===== src/rtl/seq_arith_pkg.sv =====
// Shared types for the sequential arithmetic unit: opcode and FSM state encodings.
// Also holds the helper that sizes the multiply iteration counter.
package seq_arith_pkg;

   typedef enum logic [1:0] {
      OP_ADD  = 2'b00,
      OP_SUB  = 2'b01,
      OP_MUL  = 2'b10,
      OP_RSVD = 2'b11
   } op_e;

   typedef enum logic [1:0] {
      IDLE = 2'b00,
      CALC = 2'b01,
      MUL  = 2'b10,
      DONE = 2'b11
   } state_e;

   function automatic int cnt_width(input int w);
      return (w > 1) ? $clog2(w) : 1;
   endfunction

endpackage


===== src/rtl/seq_arith_mul_core.sv =====
// Iterative shift-add unsigned multiplier; one partial product per cycle, WIDTH cycles fixed.
// product is valid combinationally in the cycle where done is high.
module seq_arith_mul_core
   import seq_arith_pkg::*;
#(
   parameter int WIDTH = 4
) (
   input  logic                 clk,
   input  logic                 rst,
   input  logic                 start,
   input  logic [WIDTH-1:0]     a,
   input  logic [WIDTH-1:0]     b,
   output logic                 done,
   output logic [2*WIDTH-1:0]   product
);

   localparam int CW = cnt_width(WIDTH);
   localparam logic [CW-1:0] LAST = CW'(WIDTH - 1);

   logic [2*WIDTH-1:0] r_a_shift;
   logic [2*WIDTH-1:0] r_acc;
   logic [WIDTH-1:0]   r_b_shift;
   logic [CW-1:0]      r_cnt;
   logic               r_busy;
   logic [2*WIDTH-1:0] w_acc_next;

   assign w_acc_next = r_b_shift[0] ? (r_acc + r_a_shift) : r_acc;
   assign done       = r_busy && (r_cnt == LAST);
   // The final partial product is folded in here so the top can capture it on the done edge.
   assign product    = w_acc_next;

   always_ff @(posedge clk or posedge rst) begin
      if (rst) begin
         r_a_shift <= '0;
         r_b_shift <= '0;
         r_acc     <= '0;
         r_cnt     <= '0;
         r_busy    <= 1'b0;
      end else if (start) begin
         r_a_shift <= {{WIDTH{1'b0}}, a};
         r_b_shift <= b;
         r_acc     <= '0;
         r_cnt     <= '0;
         r_busy    <= 1'b1;
      end else if (r_busy) begin
         r_acc     <= w_acc_next;
         r_a_shift <= r_a_shift << 1;
         r_b_shift <= r_b_shift >> 1;
         if (r_cnt == LAST) begin
            r_busy <= 1'b0;
         end else begin
            r_cnt <= r_cnt + CW'(1);
         end
      end
   end

endmodule


===== src/rtl/seq_arith_unit.sv =====
// Multi-cycle add/sub/mul unit with valid/ready handshakes on operands and result.
// One operation in flight; the result is held in DONE until the consumer takes it.
//
//   state | meaning
//   IDLE  | in_ready high, waiting for an operand pair
//   CALC  | single-cycle add/sub/reserved result into y
//   MUL   | shift-add multiply running in the mul core
//   DONE  | out_valid high, y/err held until out_ready
module seq_arith_unit
   import seq_arith_pkg::*;
#(
   parameter int WIDTH = 4
) (
   input  logic                 clk,
   input  logic                 rst,
   input  logic                 in_valid,
   output logic                 in_ready,
   input  logic [1:0]           op,
   input  logic [WIDTH-1:0]     a,
   input  logic [WIDTH-1:0]     b,
   output logic                 out_valid,
   input  logic                 out_ready,
   output logic [2*WIDTH-1:0]   y,
   output logic                 err
);

   state_e             r_state;
   op_e                r_op;
   logic [WIDTH-1:0]   r_a;
   logic [WIDTH-1:0]   r_b;
   logic [2*WIDTH-1:0] r_y;
   logic               r_err;

   logic               w_accept;
   logic               w_mul_start;
   logic               w_mul_done;
   logic [2*WIDTH-1:0] w_product;
   logic [2*WIDTH-1:0] w_a_ext;
   logic [2*WIDTH-1:0] w_b_ext;

   assign in_ready    = (r_state == IDLE);
   assign out_valid   = (r_state == DONE);
   assign y           = r_y;
   assign err         = r_err;
   assign w_accept    = in_ready && in_valid;
   assign w_mul_start = w_accept && (op_e'(op) == OP_MUL);
   assign w_a_ext     = {{WIDTH{1'b0}}, r_a};
   assign w_b_ext     = {{WIDTH{1'b0}}, r_b};

   seq_arith_mul_core #(
      .WIDTH (WIDTH)
   ) u_mul_core (
      .clk     (clk),
      .rst     (rst),
      .start   (w_mul_start),
      .a       (a),
      .b       (b),
      .done    (w_mul_done),
      .product (w_product)
   );

   always_ff @(posedge clk or posedge rst) begin
      if (rst) begin
         r_state <= IDLE;
         r_op    <= OP_ADD;
         r_a     <= '0;
         r_b     <= '0;
         r_y     <= '0;
         r_err   <= 1'b0;
      end else begin
         case (r_state)
            IDLE: begin
               if (in_valid) begin
                  r_a     <= a;
                  r_b     <= b;
                  r_op    <= op_e'(op);
                  r_err   <= 1'b0;
                  r_state <= (op_e'(op) == OP_MUL) ? MUL : CALC;
               end
            end
            CALC: begin
               case (r_op)
                  OP_ADD:  r_y <= w_a_ext + w_b_ext;
                  OP_SUB:  r_y <= w_a_ext - w_b_ext;
                  default: begin
                     r_y   <= '0;
                     r_err <= 1'b1;
                  end
               endcase
               r_state <= DONE;
            end
            MUL: begin
               if (w_mul_done) begin
                  r_y     <= w_product;
                  r_state <= DONE;
               end
            end
            DONE: begin
               if (out_ready) begin
                  r_state <= IDLE;
               end
            end
            default: r_state <= IDLE;
         endcase
      end
   end

endmodule


===== config.mk =====
export PLATFORM = asap7
export DESIGN_NAME = seq_arith_unit
export DESIGN_NICKNAME = d
export VERILOG_FILES = /design/src/rtl/seq_arith_pkg.sv /design/src/rtl/seq_arith_mul_core.sv /design/src/rtl/seq_arith_unit.sv
export SDC_FILE = /design/constraint.sdc
export NUM_CORES = 1
export LEC_CHECK = 0
export BUFFER_PORTS_ARGS = -buffer_cell BUFx2_ASAP7_75t_R
export CORE_MARGIN = 1
export CORE_UTILIZATION = 54
export CORNER = BC
export CTS_BUF_LIST = BUFx16f_ASAP7_75t_R
export CTS_CLUSTER_SIZE = 28
export DETAILED_ROUTE_END_ITERATION = 12
export GPL_ROUTABILITY_DRIVEN = 0
export PLACE_DENSITY = 0.75
export SETUP_SLACK_MARGIN = 20.0
export SLEW_MARGIN = 0
export SYNTH_ARGS = -nofsm -noshare
export SYNTH_HDL_FRONTEND = slang
export SYNTH_SLANG_ARGS = --single-unit
export TNS_END_PERCENT = 100

===== constraint.sdc =====
# times in ps, capacitances in fF
create_clock -name clk -period 290 [get_ports clk]
set_clock_uncertainty 10 [all_clocks]
set_input_delay 43.5 -clock clk [delete_from_list [all_inputs] [get_ports clk]]
set_output_delay 43.5 -clock clk [all_outputs]
set_load 3 [all_outputs]

===== asap7_excerpts/config.mk =====
# From asap7/config.mk (excerpt)
# The design's config.mk overrides what is set with ?=.
export DONT_USE_CELLS          = *x1p*_ASAP7* *xp*_ASAP7*
export DONT_USE_CELLS          += SDF* ICG*
export IO_PLACER_H             ?= M4
export IO_PLACER_V             ?= M5
export PLACE_DENSITY ?= 0.60
export MIN_ROUTING_LAYER       ?= M2
export MIN_CLK_ROUTING_LAYER   ?= M4
export MAX_ROUTING_LAYER       ?= M7

===== asap7_excerpts/tech.lef =====
# From asap7/lef/asap7_tech_1x_201209.lef (excerpt)
LAYER M2
  TYPE ROUTING ;
  DIRECTION HORIZONTAL ;
  WIDTH 0.018 ;
  PITCH 0.045 0.036 ;
END M2
LAYER M3
  TYPE ROUTING ;
  DIRECTION VERTICAL ;
  PITCH 0.036 ;
  WIDTH 0.018 ;
END M3
LAYER M4
  TYPE ROUTING ;
  DIRECTION HORIZONTAL ;
  PITCH 0.048 ;
  WIDTH 0.024 ;
END M4
LAYER M5
  TYPE ROUTING ;
  DIRECTION VERTICAL ;
  PITCH 0.048 ;
  WIDTH 0.024 ;
END M5
LAYER M6
  TYPE ROUTING ;
  DIRECTION HORIZONTAL ;
  PITCH 0.064 ;
  WIDTH 0.032 ;
END M6
LAYER M7
  TYPE ROUTING ;
  DIRECTION VERTICAL ;
  PITCH 0.064 ;
  WIDTH 0.032 ;
  TYPE ROUTING ;
  DIRECTION VERTICAL ;
END M7
# From asap7/lef/asap7sc7p5t_28_R_1x_220121a.lef (excerpt)
SITE asap7sc7p5t
  CLASS CORE ;
  SIZE 0.054 BY 0.270 ;
END asap7sc7p5t

===== asap7_excerpts/setRC.tcl =====
# From asap7/setRC.tcl (excerpt)
# Resistance in kohm and capacitance in fF, per um of wire. Final timing uses extracted values instead.
set_layer_rc -layer M2 -resistance 4.62311E-02 -capacitance 1.84542E-01
set_layer_rc -layer M3 -resistance 3.63251E-02 -capacitance 1.53955E-01
set_layer_rc -layer M4 -resistance 2.03083E-02 -capacitance 1.89434E-01
set_layer_rc -layer M5 -resistance 1.93005E-02 -capacitance 1.71593E-01
set_layer_rc -layer M6 -resistance 1.18619E-02 -capacitance 1.76146E-01
set_layer_rc -layer M7 -resistance 1.25311E-02 -capacitance 1.47030E-01
set_wire_rc -signal -resistance 3.23151E-02 -capacitance 1.73323E-01
set_wire_rc -clock -resistance 5.13971E-02 -capacitance 1.44549E-01

===== asap7_excerpts/cells.lib =====
/* An excerpt, not the whole library; the values are those that the flow read. Cells: for some kinds
   of gate, the type with the most total area after synthesis of run 1. Some cells of the worst
   setup path after layout of run 1 are included. Delay tables are given for some arcs of that path.
   Of an arc's conditions, only those that set its delay on the path are kept. Further tables are
   examples, with their first few index points only. All files have the units and conditions of the
   first. Everything else is left out. */
/* asap7/lib/NLDM/asap7sc7p5t_AO_RVT_FF_nldm_211120.lib.gz */
library (asap7sc7p5t_AO_RVT_FF_nldm_211120) {
  delay_model : table_lookup;
  capacitive_load_unit (1,ff);
  leakage_power_unit : "1pW";
  time_unit : "1ps";
  voltage_unit : "1V";
  nom_temperature : 0;
  nom_voltage : 0.77;
  operating_conditions (PVT_0P77V_0C) {
    process : 1;
    temperature : 0;
    voltage : 0.77;
  }
  cell (AO21x1_ASAP7_75t_R) {
    area : 0.08748;
    leakage_power () {
      value : 82.0151;
    }
    pin (Y) {
      direction : output;
      function : "(A1 * A2) + (B)";
    }
    pin (A1) {
      direction : input;
      capacitance : 0.620008;
    }
    pin (A2) {
      direction : input;
      capacitance : 0.634173;
    }
    pin (B) {
      direction : input;
      capacitance : 0.634463;
    }
  }
}
/* asap7/lib/NLDM/asap7sc7p5t_OA_RVT_FF_nldm_211120.lib.gz */
library (asap7sc7p5t_OA_RVT_FF_nldm_211120) {
  cell (OA211x2_ASAP7_75t_R) {
    area : 0.11664;
    leakage_power () {
      value : 109.87;
    }
    pin (Y) {
      direction : output;
      function : "(A1 * B * C) + (A2 * B * C)";
    }
    pin (A1) {
      direction : input;
      capacitance : 0.541166;
    }
    pin (A2) {
      direction : input;
      capacitance : 0.570419;
    }
    pin (B) {
      direction : input;
      capacitance : 0.437017;
    }
    pin (C) {
      direction : input;
      capacitance : 0.447261;
    }
  }
}
/* asap7/lib/NLDM/asap7sc7p5t_SIMPLE_RVT_FF_nldm_211120.lib.gz */
library (asap7sc7p5t_SIMPLE_RVT_FF_nldm_250407) {
  lu_table_template (delay_template_7x7) {
    variable_1 : input_net_transition;
    variable_2 : total_output_net_capacitance;
  }
  cell (MAJx2_ASAP7_75t_R) {
    area : 0.13122;
    pin (Y) {
      direction : output;
      function : "(A * B) + (A * C) + (B * C)";
      timing () {
        related_pin : "C";
        timing_sense : positive_unate;
        timing_type : combinational;
        when : "(!A * B)";
        cell_fall (delay_template_7x7) {
          index_1 ("5, 10, 20, 40, 80, 160, 320");
          index_2 ("1.44, 2.88, 5.76, 11.52, 23.04, 46.08, 92.16");
          values ( \
            "19.4787, 22.0238, 26.22, 33.548, 47.25, 74.1126, 127.639", \
            "20.8327, 23.3755, 27.5774, 34.9111, 48.6112, 75.4806, 129.027", \
            "23.2751, 25.8125, 30.0167, 37.3536, 51.0621, 77.9285, 131.46", \
            "27.2151, 29.8201, 34.1, 41.498, 55.2253, 82.0925, 135.631", \
            "32.8908, 35.6421, 40.0452, 47.5941, 61.4261, 88.3516, 141.877", \
            "41.1653, 44.1324, 48.7748, 56.5461, 70.5465, 97.4658, 151.056", \
            "53.8078, 57.1327, 62.2559, 70.4565, 84.713, 111.675, 165.274" \
          );
        }
      }
    }
    pin (A) {
      direction : input;
      capacitance : 0.660089;
    }
    pin (B) {
      direction : input;
      capacitance : 1.2507;
    }
    pin (C) {
      direction : input;
      capacitance : 1.07706;
    }
  }
  cell (NAND2x1_ASAP7_75t_R) {
    area : 0.08748;
    cell_leakage_power : 73.0228;
    leakage_power () {
      value : 73.0228;
    }
    pin (Y) {
      direction : output;
      function : "(!A) + (!B)";
    }
    pin (A) {
      direction : input;
      capacitance : 1.07898;
    }
    pin (B) {
      direction : input;
      capacitance : 1.08055;
    }
  }
  cell (OR5x1_ASAP7_75t_R) {
    area : 0.11664;
    pin (Y) {
      direction : output;
      function : "(A) + (B) + (C) + (D) + (E)";
      timing () {
        related_pin : "C";
        timing_sense : positive_unate;
        timing_type : combinational;
        cell_fall (delay_template_7x7) {
          index_1 ("5, 10, 20, 40, 80, 160, 320");
          index_2 ("0.72, 1.44, 2.88, 5.76, 11.52, 23.04, 46.08");
          values ( \
            "29.7342, 32.9143, 38.0693, 46.563, 61.2939, 88.5743, 141.993", \
            "30.6795, 33.8577, 39.0094, 47.5047, 62.2355, 89.54, 142.947", \
            "32.4741, 35.6496, 40.7989, 49.2955, 64.0319, 91.3211, 144.733", \
            "35.7405, 38.9704, 44.1566, 52.6885, 67.4474, 94.7496, 148.139", \
            "40.6715, 43.9765, 49.3429, 58.0988, 73.124, 100.549, 154.001", \
            "48.8954, 52.3934, 57.9426, 66.8773, 82.0493, 109.69, 163.447", \
            "62.9215, 66.7393, 72.7266, 82.1166, 97.534, 125.382, 179.063" \
          );
        }
      }
    }
    pin (A) {
      direction : input;
      capacitance : 0.56734;
    }
    pin (B) {
      direction : input;
      capacitance : 0.522478;
    }
    pin (C) {
      direction : input;
      capacitance : 0.520474;
    }
    pin (D) {
      direction : input;
      capacitance : 0.52088;
    }
    pin (E) {
      direction : input;
      capacitance : 0.561649;
    }
  }
}
/* asap7/lib/NLDM/asap7sc7p5t_SEQ_RVT_FF_nldm_220123.lib */
library (asap7sc7p5t_SEQ_RVT_FF_nldm_220123) {
  lu_table_template (delay_template_7x7) {
    variable_1 : input_net_transition;
    variable_2 : total_output_net_capacitance;
  }
  power_lut_template (passive_power_template_7x1) {
    variable_1 : input_transition_time;
  }
  cell (DFFASRHQNx1_ASAP7_75t_R) {
    area : 0.37908;
    leakage_power () {
      value : 190.671;
    }
    pin (QN) {
      direction : output;
      function : "IQN";
      timing () {
        related_pin : "CLK";
        timing_sense : non_unate;
        timing_type : rising_edge;
        cell_rise (delay_template_7x7) {
          index_1 ("5, 10, 20, 40, 80, 160, 320");
          index_2 ("0.72, 1.44, 2.88, 5.76, 11.52, 23.04, 46.08");
          values ( \
            "36.9439, 40.4758, 46.3054, 55.9834, 72.4464, 103.23, 163.707", \
            "38.459, 42.001, 47.8334, 57.5094, 74.0094, 104.727, 165.441", \
            "41.1668, 44.7092, 50.5411, 60.2201, 76.7139, 107.432, 168.159", \
            "45.1073, 48.6359, 54.4694, 64.1477, 80.6348, 111.372, 172.001", \
            "50.24, 53.786, 59.6159, 69.2883, 85.7843, 116.456, 177.253", \
            "56.9003, 60.432, 66.263, 75.9417, 92.3965, 123.158, 183.723", \
            "64.9872, 68.507, 74.3301, 83.9773, 100.474, 131.281, 191.669" \
          );
        }
      }
    }
    pin (CLK) {
      direction : input;
      capacitance : 0.503152;
      internal_power () {
        when : "(!D * !RESETN * !SETN * !QN)";
        rise_power (passive_power_template_7x1) {
          index_1 ("5, 10, 20");
          values ( \
            "0.3345, 0.32966, 0.324972" \
          );
        }
      }
    }
    pin (D) {
      direction : input;
      capacitance : 0.623429;
    }
    pin (RESETN) {
      direction : input;
      capacitance : 0.802909;
    }
    pin (SETN) {
      direction : input;
      capacitance : 1.16446;
    }
    ff (IQN,IQNN) {
      clear : "!SETN";
      clocked_on : "CLK";
      next_state : "!D";
      preset : "!RESETN";
    }
  }
}

* Yosys cells after proc, flatten, opt, wreduce, memory -nomap -nowiden *
Cells that the tools add are included.

word-level totals
  logic and storage cells = 64
  register bits = 44
  output and inout bits = 11
  input bits = 14

cells by class
  eq/ne operators = 11
  reductions and logical operators = 14
  multiplexer cells = 24
  add/subtract/negate cells = 4

operators by type and width
  kind                   count
  $mux W8                6
  $pmux W8 S2            2
  $mux W2                7
  $add A8 B8 Y8          1
  $eq A2 B2 Y1 const B   4
  $mux W4                2
  $pmux W2 S4            1
  $ne A2 B1 Y1 const B   3
  $reduce_and A2 Y1      3
  $reduce_and A3 Y1      2
  $reduce_bool A2 Y1     3
  $add A4 B4 Y5          1
  $mux W1                5
  $sub A4 B4 Y5          1
  $eq A2 B1 Y1 const B   2
  $logic_not A2 Y1       2
  $ne A2 B2 Y1 const B   2
  $logic_and A1 B1 Y1    3
  $add A2 B1 Y2 const B  1
  $pmux W1 S2            1
  $reduce_or A2 Y1       1

* Longest topological paths before layout *
Gate-level depths: netlist of run 1.

  word-level depth = 5
  gate-level depth with buffers = 10
  depth with buffers taken out = 10

* Modules after synthesis *
A second synthesis of run 1 with hierarchy kept.

second synthesis, totals
  cell total of the unflattened synthesis = 348
  area total of the unflattened synthesis = 46.875 sq um

modules (own cells, without submodules)
  module              cells each  seq. area each (sq um)  instances  area each (sq um)
  seq_arith_mul_core  203         8.719                   1          26.536
  seq_arith_unit      145         7.961                   1          20.339

* Least setup slack after synthesis of run 1 *
OpenSTA, ideal clock, no wires.

  path type = reg2reg
  from = reg r_b[0]
  to = reg r_y[4] (netlist: y[4])
  arrival = 232.2 ps
  stages on the path, launching flop included = 11
  path slack = 41.8 ps
  period minus slack after synthesis = 248.2 ps
  path buffers = 0
  setup time = 5.9 ps
  required time = 274.1 ps
  cells stage by stage = DFFASRHQNx1 > INVx1 > AND2x2 > FAx1 > INVx1 > FAx1 > INVx1 > MAJx2 > AO32x1 > OR5x1 > OA211x2

on the way
  cells in the longest elaborated chain, start to end = 3
  elaborated cells between the ends (all ways) = 4
  classes of those cells = add/sub: 2; mux: 2

RTL lines
  item                                            line                                        text
  start: declaration                              seq_arith_unit.sv:30                        logic [WIDTH-1:0] r_b;
  start signal: assignment                        seq_arith_unit.sv:67                        r_b <= '0;
  start signal: assignment                        seq_arith_unit.sv:75                        r_b <= b;
  $sub A4 B4 Y5 or $add A4 B4 Y5 (tied branches)  seq_arith_unit.sv:84, seq_arith_unit.sv:83
  $pmux W8 S2 (*)                                 seq_arith_unit.sv:82                        case (r_op)
  $pmux W8 S2 (*)                                 seq_arith_unit.sv:71                        case (r_state)
  end signal: assignment                          seq_arith_unit.sv:83                        OP_ADD: r_y <= w_a_ext + w_b_ext;
  end signal: assignment                          seq_arith_unit.sv:84                        OP_SUB: r_y <= w_a_ext - w_b_ext;
  end signal: assignment                          seq_arith_unit.sv:94                        r_y <= w_product;
  end: declaration                                seq_arith_unit.sv:31                        logic [2*WIDTH-1:0] r_y;

Every way passes the cells marked *; elsewhere a longest branch is shown, timed or not.
A chain may end at the register's enable or synchronous reset.

* Worst setup path after layout of run 1 *
Ends and elaborated chain as after synthesis.

* Cells and area after synthesis of run 1, for the excerpt's cell types *
instances and area
  library cell      count  area of all instances (sq um)
  DFFASRHQNx1       44     16.680
  OA211x2           19     2.216
  AO21x1            24     2.100
  NAND2x1           23     2.012
  MAJx2             6      0.787
  OR5x1             2      0.233
  other types (35)  180    17.817
  all cells         298    41.845

* Slew, load and delay along the final worst setup path of run 1 *
With extracted wires. A load is pins plus wire; the timer also models wire resistance, so a delay can differ from the table's value at that load.

launch
  path type = reg2reg
  launch clock arrival = 32.4 ps

arcs
  library cell  pins       edge in and out  input wire delay (ps)  slew at the input (ps)  fanout  load (fF)  cell delay (ps)
  DFFASRHQNx1   CLK to QN  rise to rise     0.0                    9.9                     3       2.50       46.2
  INVx1         A to Y     rise to fall     0.1                    25.3                    2       1.32       10.4
  AND2x2        A to Y     fall to fall     0.0                    12.6                    1       1.68       17.7
  FAx1          CI to CON  fall to rise     0.1                    8.5                     1       0.71       14.4
  INVx1         A to Y     rise to fall     0.0                    28.0                    1       1.78       12.4
  FAx1          CI to CON  fall to rise     0.1                    15.7                    1       0.86       17.4
  INVx1         A to Y     rise to fall     0.1                    31.0                    2       2.29       14.5
  MAJx2         C to Y     fall to fall     0.4                    19.0                    1       0.84       21.9
  AO32x2        A2 to Y    fall to fall     0.1                    8.2                     6       4.39       30.9
  OR5x1         C to Y     fall to fall     0.6                    18.9                    1       0.51       31.3
  OA211x2       B to Y     fall to fall     0.0                    10.4                    1       0.66       25.7

end of the path
  arrival = 276.9 ps
  required time = 306.3 ps
  path slack = 29.4 ps

==> metrics.md, run 1 <==
| Metric | Value |
|---|---|
| Detailed-route via count | 2912 |
| # clock sinks | 44 |
| Fill count | 427 |
| Die Y | 10.80 um |
| Most frequent cells in the layout | 44 x DFFASRHQNx1, 44 x TIEHIx1, 40 x INVx1, 24 x AO21x1, 24 x BUFx2 |
| FF+latch area | 16.68 um2 |
| Share of cells above drive strength 1 | 37.47% |
| Area Overhead vs Synth | 14.91% |
| Synth Register Bits | 44 |
| Worst slew margin | 61.73% |
| Routed Antenna Nets | 0 |
| Pin count of the biggest net entering global routing | 45 |
| IO Port Bufs | 24 |
| Fin crit period | 260.6 ps |
| Clock Tree Root | BUFx16f |
| Setup crit start kind | flip-flop |
| Yosys top cell by area | DFFASRHQNx1 |
| Cts hold-fix bufs | 0 |
| Clk slew on worst S/H paths | 10 ps |
| Sequential fraction of the synthesis area | 39.86% |
| Placeable Area | 75.58 um2 |
| Syn Area/Cell | 0.1404 um2 |
| Power per cell area | 34560 nW/um2 |
| Post-Route Setup TNS | 0 ps |
| Sum of net half-perimeters after detailed placement | 562.2 um |
| RSZ-0062 raised after global routing | no |
| Final Hold Fails | 0 |
| M2 Routed Length | 286 um |
| Post-synth top flop | DFFASRHQNx1 |
| Crit share post-route | 89.86% |
| First-pass GRT wire length | 1264 um |
| Clock Latency Late Sink | 33 ps |
| Top cells by area, synth | DFFASRHQNx1 40%, OA211x2 5.3%, AO21x1 5.0% |
| Footprint of the multi-input gates | 21.62 um2 |
| WL final | 762 um |
| Antenna cell count | 0 |
| Overall Global Routing Usage | 8.631% |
| Async set or reset register ratio after synthesis | 100.0% |
| M4 WL | 65 um |
| Cells after DPL | 417 |
| Via density | 6.820 |
| CP endpoint kind | flip-flop |
| Yosys cell types | 41 |
| Die area | 116.7 um2 |
| Leakage | 25.04 nW |
| Final setup fails | 0 |
| Cell Area, Synth | 41.85 um2 |
| Row cnt | 32 |
| CTS Buffer Depth | 2 |
| DR pass1 iterations | 4 |
| Remaining global-route overflow | 0 |
| Outcome | complete, no violations |
| Slew @ Worst Pin | 122.5 ps |
| Die width | 10.80 um |
| Nets | 381 |
| H-tree level count | 2 |
| WP data required | 306 ps |
| IO Count | 25 |
| Vias in the first global route | 2754 |
| DRT iter0 DRCs | 89 |
| Layout Utilization | 63.62% |
| Starting Density | 55.36% |
| Yosys warnings | 1 |
| Residual DRC count | 0 |
| Max-cap violation count | 0 |
| Wire per inst | 1.785 um |
| Synth Instances | 298 |
| Setup CP Type | flip-flop to flip-flop |
| M3 wire length | 389 um |
| Critical path arrival | 277 ps |
| Fmax | 3837 MHz |
| Fin. max-slew vios | 0 |
| Maximum vdd drop | 9.027 mV |
| Worst-path fanout max | 6 |
| CTS tree | built |
| Non-Filler Instances | 427 |
| Area share of the leading cell type in the synthesized netlist | 39.86% |
| Tightest Hold Check Type | primary input to flip-flop |
| Number of CTS-inserted buffers | 5 |
Yosys cell counts, drive strengths merged (2+ instances only):
library cell	instances
OA22	3
OR5	2
OAI21	4
AOI21	2
AND4	5
OR2	4
AND2	17
DFFASRHQN	44
INV	40
XNOR2	11
MAJ	6
NAND2	24
OR4	2
AND3	5
AO22	2
FA	5
NOR2	9
OA21	19
OR3	8
AO221	2
BUF	18
AO32	4
OA211	19
XOR2	4
AO21	30
critical path, cell delays in order, from the launching register on:
cell and delay (ps):
DFFASRHQNx1 46, INVx1 10, AND2x2 18, FAx1 14, INVx1 12, FAx1 17, INVx1 14, MAJx2 22
AO32x2 31, OR5x1 31, OA211x2 26
metal layers:
| layer | track usage [%] | part of all wire, % | vias to the layer above |
|---|---|---|---|
| M1 | - | - | 1091 |
| M2 | 18.72 | 38 | 1644 |
| M3 | 18.21 | 51 | 158 |
| M4 | 2.638 | 8.5 | 19 |
| M5 | 2.481 | 2.6 | 0 |
| M6 | 0 | 0 | 0 |
| M7 | 0 | 0 | - |
cells by family (layout without fill, tap and decap cells):
group | count (synthesis) | in the layout | share of synthesized area [%]
DFF | 44 | 44 | 39.86
other | 1 | 44 | 0.1045
AOI/OAI and AO/OA | 92 | 92 | 24.70
adders and majority gates | 11 | 11 | 4.321
xor gates and xnor gates | 15 | 15 | 5.749
and+or+nand+nor | 77 | 77 | 16.86
buffers and inverters | 58 | 80 | 8.397
per-stage QoR:
stage | worst slack [ps] | hold slack [ps] | total power [mW] | instance area, um2
after floorplan | 41.84 | 28.96 | 1.314 | 43.73
after global placement | 35.19 | 37.86 | 1.387 | 46.10
after detailed placement | 31.42 | 38.47 | 1.399 | 46.10
after CTS | 26.26 | 7.886 | 1.657 | 47.90
after global routing | 21.26 | 7.300 | 1.718 | 48.08
final | 29.40 | 8.407 | 1.662 | 48.08
final cells by class:
class	instances	share of cell area (%)
clock inverter	3	0.3942
multi-input combinational	195	44.97
tie	44	4.002
sequential	44	34.69
tap	64	3.881
clock buffer	5	3.335
inverter	40	3.639
timing repair buffer	32	5.094
power by group:
part	internal, mW	switching [mW]	leakage, nW
registers	0.376	0.120	5.07
clock network	0.161	0.0930	1.74
logic	0.500	0.412	18.2
final timing paths:
check                           from                      end  slack (ps)  cells after the start
setup / recovery              r_b[0]                     y[4]          29                     10
hold / removal             out_ready               r_state[1]           8                      2
min in group asynchronous        rst  u_mul_core.r_a_shift[0]          29                      3
setup reg to reg              r_b[0]                     y[4]          29                     10
hold reg to reg                 y[0]                     y[0]          39                      2
max in group asynchronous        rst                     y[5]         210                      3
what timing repair did:
item	CTS	global route
endpoints found under the setup margin	0	1
resized for setup	0	1
setup buffers	0	2
registers in the layout, summed over array words and instances, names as in the netlist:
signal	count
u_mul_core.r_a_shift	8
u_mul_core.r_cnt	2
err	1
r_b	4
r_state	2
u_mul_core.r_acc	8
u_mul_core.r_b_shift	4
r_op	2
y	8
r_a	4
u_mul_core.r_busy	1
No activity file was read; power rests on OpenSTA's default activity.
==> run 2, diff against run 1 <==
--- a/config.mk
+++ b/config.mk
@@ -6,14 +6,16 @@
 export NUM_CORES = 1
 export LEC_CHECK = 0
 export BUFFER_PORTS_ARGS = -buffer_cell BUFx2_ASAP7_75t_R
+export CELL_PAD_IN_SITES_DETAIL_PLACEMENT = 1
+export CELL_PAD_IN_SITES_GLOBAL_PLACEMENT = 2
 export CORE_MARGIN = 1
-export CORE_UTILIZATION = 54
+export CORE_UTILIZATION = 41
 export CORNER = BC
 export CTS_BUF_LIST = BUFx16f_ASAP7_75t_R
 export CTS_CLUSTER_SIZE = 28
 export DETAILED_ROUTE_END_ITERATION = 12
 export GPL_ROUTABILITY_DRIVEN = 0
-export PLACE_DENSITY = 0.75
+export PLACE_DENSITY_LB_ADDON = 0.1
 export SETUP_SLACK_MARGIN = 20.0
 export SLEW_MARGIN = 0
 export SYNTH_ARGS = -nofsm -noshare
==> run 2 against run 1 <==
Compared with the run above: sequential power fell by 0.8%; global-route usage decreased by 1.2 points; register-to-register slack better by 4 ps.
==> metrics.md, run 2 (synthesized netlist as in run 1, its figures left out) <==
| Metric | Value |
|---|---|
| Outcome | complete, no violations |
| IO Port Bufs | 24 (unchanged) |
| Pwr Total | 1.659 mW (-0.19%) |
| Die area | 146.5 um2 (+26%) |
| M3 wire length | 427 um (+9.8%) |
| Fill count | 699 (+64%) |
| Crit Reg-Reg Startpoint | r_b[0] |
| M2 Routed Length | 356 um (+24%) |
| FF-to-FF path depth | 10 (unchanged) |
| Cell repeated most along the worst path | INVx1 |
| Footprint of the multi-input gates | 21.61 um2 (about the same) |
| M2 GRT Util | 16.71% (-2.0 points) |
| Setup crit start kind | flip-flop |
| Die Y | 12.10 um (+12%) |
| Hold EP | r_state[1] |
| Worst stage delay on the critical path | 42 ps (-4 ps) |
| FF+latch area | 16.68 um2 (unchanged) |
| Post-Route Setup TNS | 0 ps (unchanged) |
| Sum of net half-perimeters after detailed placement | 614.7 um (+9.3%) |
| Final setup fails | 0 (unchanged) |
| Row cnt | 37 (+16%) |
| M4 WL | 48 um (-26%) |
| Via density | 6.603 (-3.2%) |
| CTS tree | built |
| Busiest grt layer | M2 |
| DR pass1 iterations | 4 (unchanged) |
| Most frequent cells in the layout | 44 x DFFASRHQNx1, 44 x TIEHIx1, 40 x INVx1, 24 x AO21x1, 24 x BUFx2 |
| Max-cap violation count | 0 (unchanged) |
| Overall Global Routing Usage | 7.386% (-1.2 points) |
| Tightest Hold Check Type | primary input to flip-flop |
| Slew @ Worst Pin | 128.2 ps (+5.705 ps) |
| CTS Buffer Depth | 2 (unchanged) |
| RSZ-0062 raised after global routing | no |
| Antenna cell count | 0 (unchanged) |
| Fin crit period | 256.9 ps (-3.729 ps) |
| M4 GRT Util | 2.026% (-0.61 points) |
| IO Count | 25 (unchanged) |
| Remaining global-route overflow | 0 (unchanged) |
| Final Hold Slack | 8.083 ps (-0.3249 ps) |
| Placeable Area | 100.3 um2 (+33%) |
| Nets | 380 (-0.26%) |
| H-tree level count | 2 (unchanged) |
| Number of CTS-inserted buffers | 5 (unchanged) |
| Power per cell area | 34370 nW/um2 (-0.55%) |
| Critical path arrival | 274 ps (-3 ps) |
| Clock Tree Root | BUFx16f |
| CP endpoint kind | flip-flop |
| Area Overhead vs Synth | 15.33% |
| Pin count of the biggest net entering global routing | 45 (unchanged) |
| Fmax | 3893 MHz (+1.5%) |
| FF-to-FF setup slack | 33 ps (+4 ps) |
| Setup CP Type | flip-flop to flip-flop |
| Worst slew margin | 59.95% (-1.8 points) |
| Clock Latency Late Sink | 34 ps (about the same) |
| Fin. max-slew vios | 0 (unchanged) |
| # clock sinks | 44 (unchanged) |
| Leakage | 24.84 nW (-0.77%) |
| Worst Hold Path Cells | 2 (unchanged) |
| Crit share post-route | 88.58% (-1.3 points) |
| Detailed-route via count | 2879 (-1.1%) |
| Cts hold-fix bufs | 0 (unchanged) |
| First-pass GRT wire length | 1382 um (+9.3%) |
| Routed Antenna Nets | 0 (unchanged) |
| Share of cells above drive strength 1 | 37.02% (-0.45 points) |
| Critical-path cell list | INVx1 > AND2x2 > FAx1 > INVx1 > FAx1 > INVx1 > MAJx2 > AO32x1 > OR5x1 > OA211x2 |
| Critical path origin | r_b[0] |
| Hold wc startpoint | out_ready |
| Die width | 12.10 um (+12%) |
| WL final | 850 um (+12%) |
| Largest delay share family, worst path | compound AO/OA/AOI/OAI gates |
| Worst-path fanout max | 6 (unchanged) |
| Postcts setup bufs | 0 (unchanged) |
| Final Hold Fails | 0 (unchanged) |
| M3 Usage GRT | 15.11% (-3.1 points) |
| Layout Utilization | 48.10% (-16 points) |
| WP data required | 307 ps (about the same) |
| Wire per inst | 1.950 um (+9.2%) |
| Slowest CP cell | DFFASRHQNx1 |
| Clk slew on worst S/H paths | 10 ps (about the same) |
| Starting Density | 41.70% (-14 points) |
| Buf/Inv on CP | 3 (unchanged) |
| Reg2reg end | y[4] |
| Maximum vdd drop | 7.195 mV (-20%) |
| Vias in the first global route | 2779 (+0.91%) |
| DRT iter0 DRCs | 45 (-49%) |
| # resized after CTS | 0 (unchanged) |
| Residual DRC count | 0 (unchanged) |
run 2: cell types whose count changed in the layout (fill, tap and decap cells not counted):
cell / previous run / this run
AO32x1: 3 / 4
AO32x2: 1 / 0
BUFx3: 8 / 7
INVx2: 2 / 3
INVx3: 1 / 0
run 2: routing by layer:
| metal | part of all wire (%) | vias to the layer above |
|---|---|---|
| M7 | 0 | - |
| M6 | 0 | 0 |
| M5 | 2.1 | 0 |
| M4 | 5.6 | 16 |
| M3 | 50 | 102 |
| M2 | 42 | 1672 |
| M1 | - | 1089 |
run 2: through the flow:
step	std cells	area [um2]	setup WS (ps)
floorplan	341	43.73	41.84
global placement	426	46.31	33.49
detailed placement	426	46.31	29.65
CTS	434	48.08	24.85
global route	436	48.26	22.82
finish	436	48.26	33.13
run 2: area by class of cell:
cell class / instances / share of cell area, %
well taps: 74 / 4.471
repair buffers: 31 / 4.894
tie cells: 44 / 3.988
clock inverters: 3 / 0.3625
clock buffers: 5 / 3.323
multi-input cells: 195 / 44.77
flip-flops and latches: 44 / 34.56
inverters: 40 / 3.625
run 2: worst max-delay path by stage:
stage,depth (start not counted),endpoint,slack (ps)
2_1_floorplan,10,y[4],42
3_3_place_gp,10,y[4],33
3_5_place_dp,10,y[4],30
4_1_cts,10,y[4],25
5_1_grt,10,y[4],23
6_report,10,y[4],33
run 2: where the power goes:
| part | internal (mW) | switching, mW | total (mW) | leakage [nW] |
|---|---|---|---|---|
| combinational | 0.498 | 0.413 | 0.912 | 18.0 |
| sequential | 0.376 | 0.116 | 0.492 | 5.07 |
| clock | 0.160 | 0.0948 | 0.255 | 1.73 |
==> run 3, diff against run 2 <==
==> constraint.sdc (replaced) <==
# times in ps, capacitances in fF
create_clock -name clk -period 290 [get_ports clk]
set_clock_uncertainty 10 [all_clocks]
set_input_delay 29 -clock clk [delete_from_list [all_inputs] [get_ports clk]]
set_output_delay 29 -clock clk [all_outputs]
set_load 3 [all_outputs]
==> run 3 against run 2 <==
Compared with the run above: routed wire length down 0.12%; clock power about the same; via count down 0.87%; die area unchanged; first-iteration DRC count down 11%.
==> metrics.md, run 3 (synthesized netlist as in run 1, its figures left out) <==
| Metric | Value |
|---|---|
| Outcome | complete, no violations |
| Clock Tree Root | BUFx16f |
| Final instance area | 48.33 um2 (+0.15%) |
| FF+latch area | 16.68 um2 (unchanged) |
| H-tree level count | 2 (unchanged) |
| RSZ-0062 raised after global routing | no |
| DRT iter0 DRCs | 40 (-11%) |
| Die area | 146.5 um2 (unchanged) |
| Footprint of the multi-input gates | 21.61 um2 (unchanged) |
| Sw frac | 37.63% (about the same) |
| Critical path arrival | 274 ps (about the same) |
| Logic gate share of total power | 55.0% (about the same) |
| M3 wire length | 427 um (unchanged) |
| DP Area | 46.31 um2 (unchanged) |
| Fill count | 699 (unchanged) |
| Maximum vdd drop | 7.205 mV (+0.14%) |
| Sum of net half-perimeters after detailed placement | 614.7 um (unchanged) |
| Setup CP Type | flip-flop to flip-flop |
| Fin crit period | 256.7 ps (-0.1553 ps) |
| Tightest Hold Check Type | primary input to flip-flop |
| Clk slew on worst S/H paths | 10 ps (about the same) |
| Pin count of the biggest net entering global routing | 45 (unchanged) |
| CP endpoint kind | flip-flop |
| Setup crit start kind | flip-flop |
| Die width | 12.10 um (unchanged) |
| Via density | 6.531 (-1.1%) |
| Area Overhead vs Synth | 15.50% |
| # clock sinks | 44 (unchanged) |
| CTS tree | built |
| Most frequent cells in the layout | 44 x DFFASRHQNx1, 44 x TIEHIx1, 40 x INVx1, 25 x BUFx2, 24 x AO21x1 |
| Fin. max-slew vios | 0 (unchanged) |
| M4 WL | 45 um (-6.3%) |
| Post-Route Setup TNS | 0 ps (unchanged) |
| Detailed-route via count | 2854 (-0.87%) |
| Power per cell area | 34320 nW/um2 (-0.14%) |
| Worst slew margin | 59.69% (-0.25 points) |
| WP data required | 307 ps (about the same) |
| First-pass GRT wire length | 1383 um (about the same) |
| DR pass1 iterations | 4 (unchanged) |
| Leakage | 24.89 nW (+0.18%) |
| Worst-path fanout max | 6 (unchanged) |
| # resized after CTS | 0 (unchanged) |
| Placeable Area | 100.3 um2 (unchanged) |
| FF-to-FF setup slack | 33 ps (about the same) |
| Max-cap violation count | 0 (unchanged) |
| IO Port Bufs | 24 (unchanged) |
| Routed Antenna Nets | 0 (unchanged) |
| Crit share post-route | 88.52% (about the same) |
| Clk pwr share | 15.4% (about the same) |
| Antenna cell count | 0 (unchanged) |
| Final Hold Slack | 0.8348 ps (-7.248 ps) |
| Final Hold Fails | 0 (unchanged) |
| M2 Routed Length | 359 um (+0.84%) |
| Row cnt | 37 (unchanged) |
| Nets | 381 (+0.26%) |
| Slew @ Worst Pin | 129.0 ps (+0.8152 ps) |
| Crit Reg-Reg Startpoint | r_b[0] |
| Starting Density | 41.70% (unchanged) |
| Pwr Total | 1.659 mW (about the same) |
| FF-to-FF path depth | 10 (unchanged) |
| Reg2reg end | y[4] |
| Die Y | 12.10 um (unchanged) |
| Net Sw Power | 624.4 uW (about the same) |
| WL final | 849 um (-0.12%) |
| IO Count | 25 (unchanged) |
| Wire per inst | 1.943 um (-0.35%) |
| Critical path origin | r_b[0] |
| Worst setup path end | y[4] |
| Remaining global-route overflow | 0 (unchanged) |
| Number of CTS-inserted buffers | 5 (unchanged) |
| Fmax | 3895 MHz (about the same) |
| Internal power | 1.035 mW (about the same) |
| Clock Latency Late Sink | 34 ps (about the same) |
| Part of the power in registers | 29.7% (about the same) |
| Vias in the first global route | 2785 (+0.22%) |
| Share of cells above drive strength 1 | 37.19% (+0.17 points) |
| Overall Global Routing Usage | 7.391% (about the same) |
| Residual DRC count | 0 (unchanged) |
| CTS Buffer Depth | 2 (unchanged) |
| Final setup fails | 0 (unchanged) |
==> run 3: changes by cell type in the layout (fill, tap and decap cells not counted), sizes merged <==
| cell | delta |
|---|---|
| BUF | +1 |
==> run 3: through the flow <==
stage                     cells  util [%]  setup slack (ps)
after floorplan             341         -             41.84
after global placement      426     46.15             33.49
after detailed placement    426     46.15             29.65
after CTS                   435     47.99             24.85
after global routing        437     48.17             22.82
final                       437     48.17             33.28
==> run 3: metal layers <==
metal	track usage, %	up-vias	part of all wire (%)
M1	-	1091	-
M2	16.71	1657	42
M3	15.13	89	50
M4	2.026	17	5.3
M5	2.208	0	2.0
M6	0	0	0
M7	0	-	0
==> run 3: worst min-delay path by stage <==
stage                          from  slack [ps]                 endpoint  depth (start not counted)
after global routing           a[2]         0.6                   r_a[2]                          2
after floorplan           out_ready          14               r_state[1]                          1
final                          b[3]         0.8  u_mul_core.r_b_shift[3]                          2
after CTS                      a[2]         0.6  u_mul_core.r_a_shift[2]                          2
after global placement    out_ready          27               r_state[1]                          2
after detailed placement  out_ready          27               r_state[1]                          2
==> run 3: cell type report <==
class | count | share of cell area [%]
repair buffers | 32 | 5.038
well taps | 74 | 4.465
flip-flops and latches | 44 | 34.51
multi-input cells | 195 | 44.71
clock buffers | 5 | 3.318
clock inverters | 3 | 0.3620
tie cells | 44 | 3.982
inverters | 40 | 3.620
==> run 3: repair_timing <==
item                                   4_1_cts  5_1_grt
endpoints found under the hold margin        1        0
hold buffers                                 1        0
setup buffers                                0        2
setup endpoints to repair                    0        1
==> run 3: worst max-delay path, cell delays in order, from the launching register on <==
cell         delay (ps)
DFFASRHQNx1          42
INVx1                10
AND2x2               18
FAx1                 15
INVx1                13
FAx1                 18
INVx1                13
MAJx2                21
AO32x1               31
OR5x1                33
OA211x2              26
==> run 3: power by group through the flow <==
stage / Clock [mW] / Combinational [mW] / Sequential, mW
after CTS: 0.259 / 0.908 / 0.497
after global placement: 0 / 0.900 / 0.500
after floorplan: 0 / 0.838 / 0.476
after detailed placement: 0 / 0.903 / 0.501
final: 0.255 / 0.912 / 0.492
after global routing: 0.266 / 0.959 / 0.502
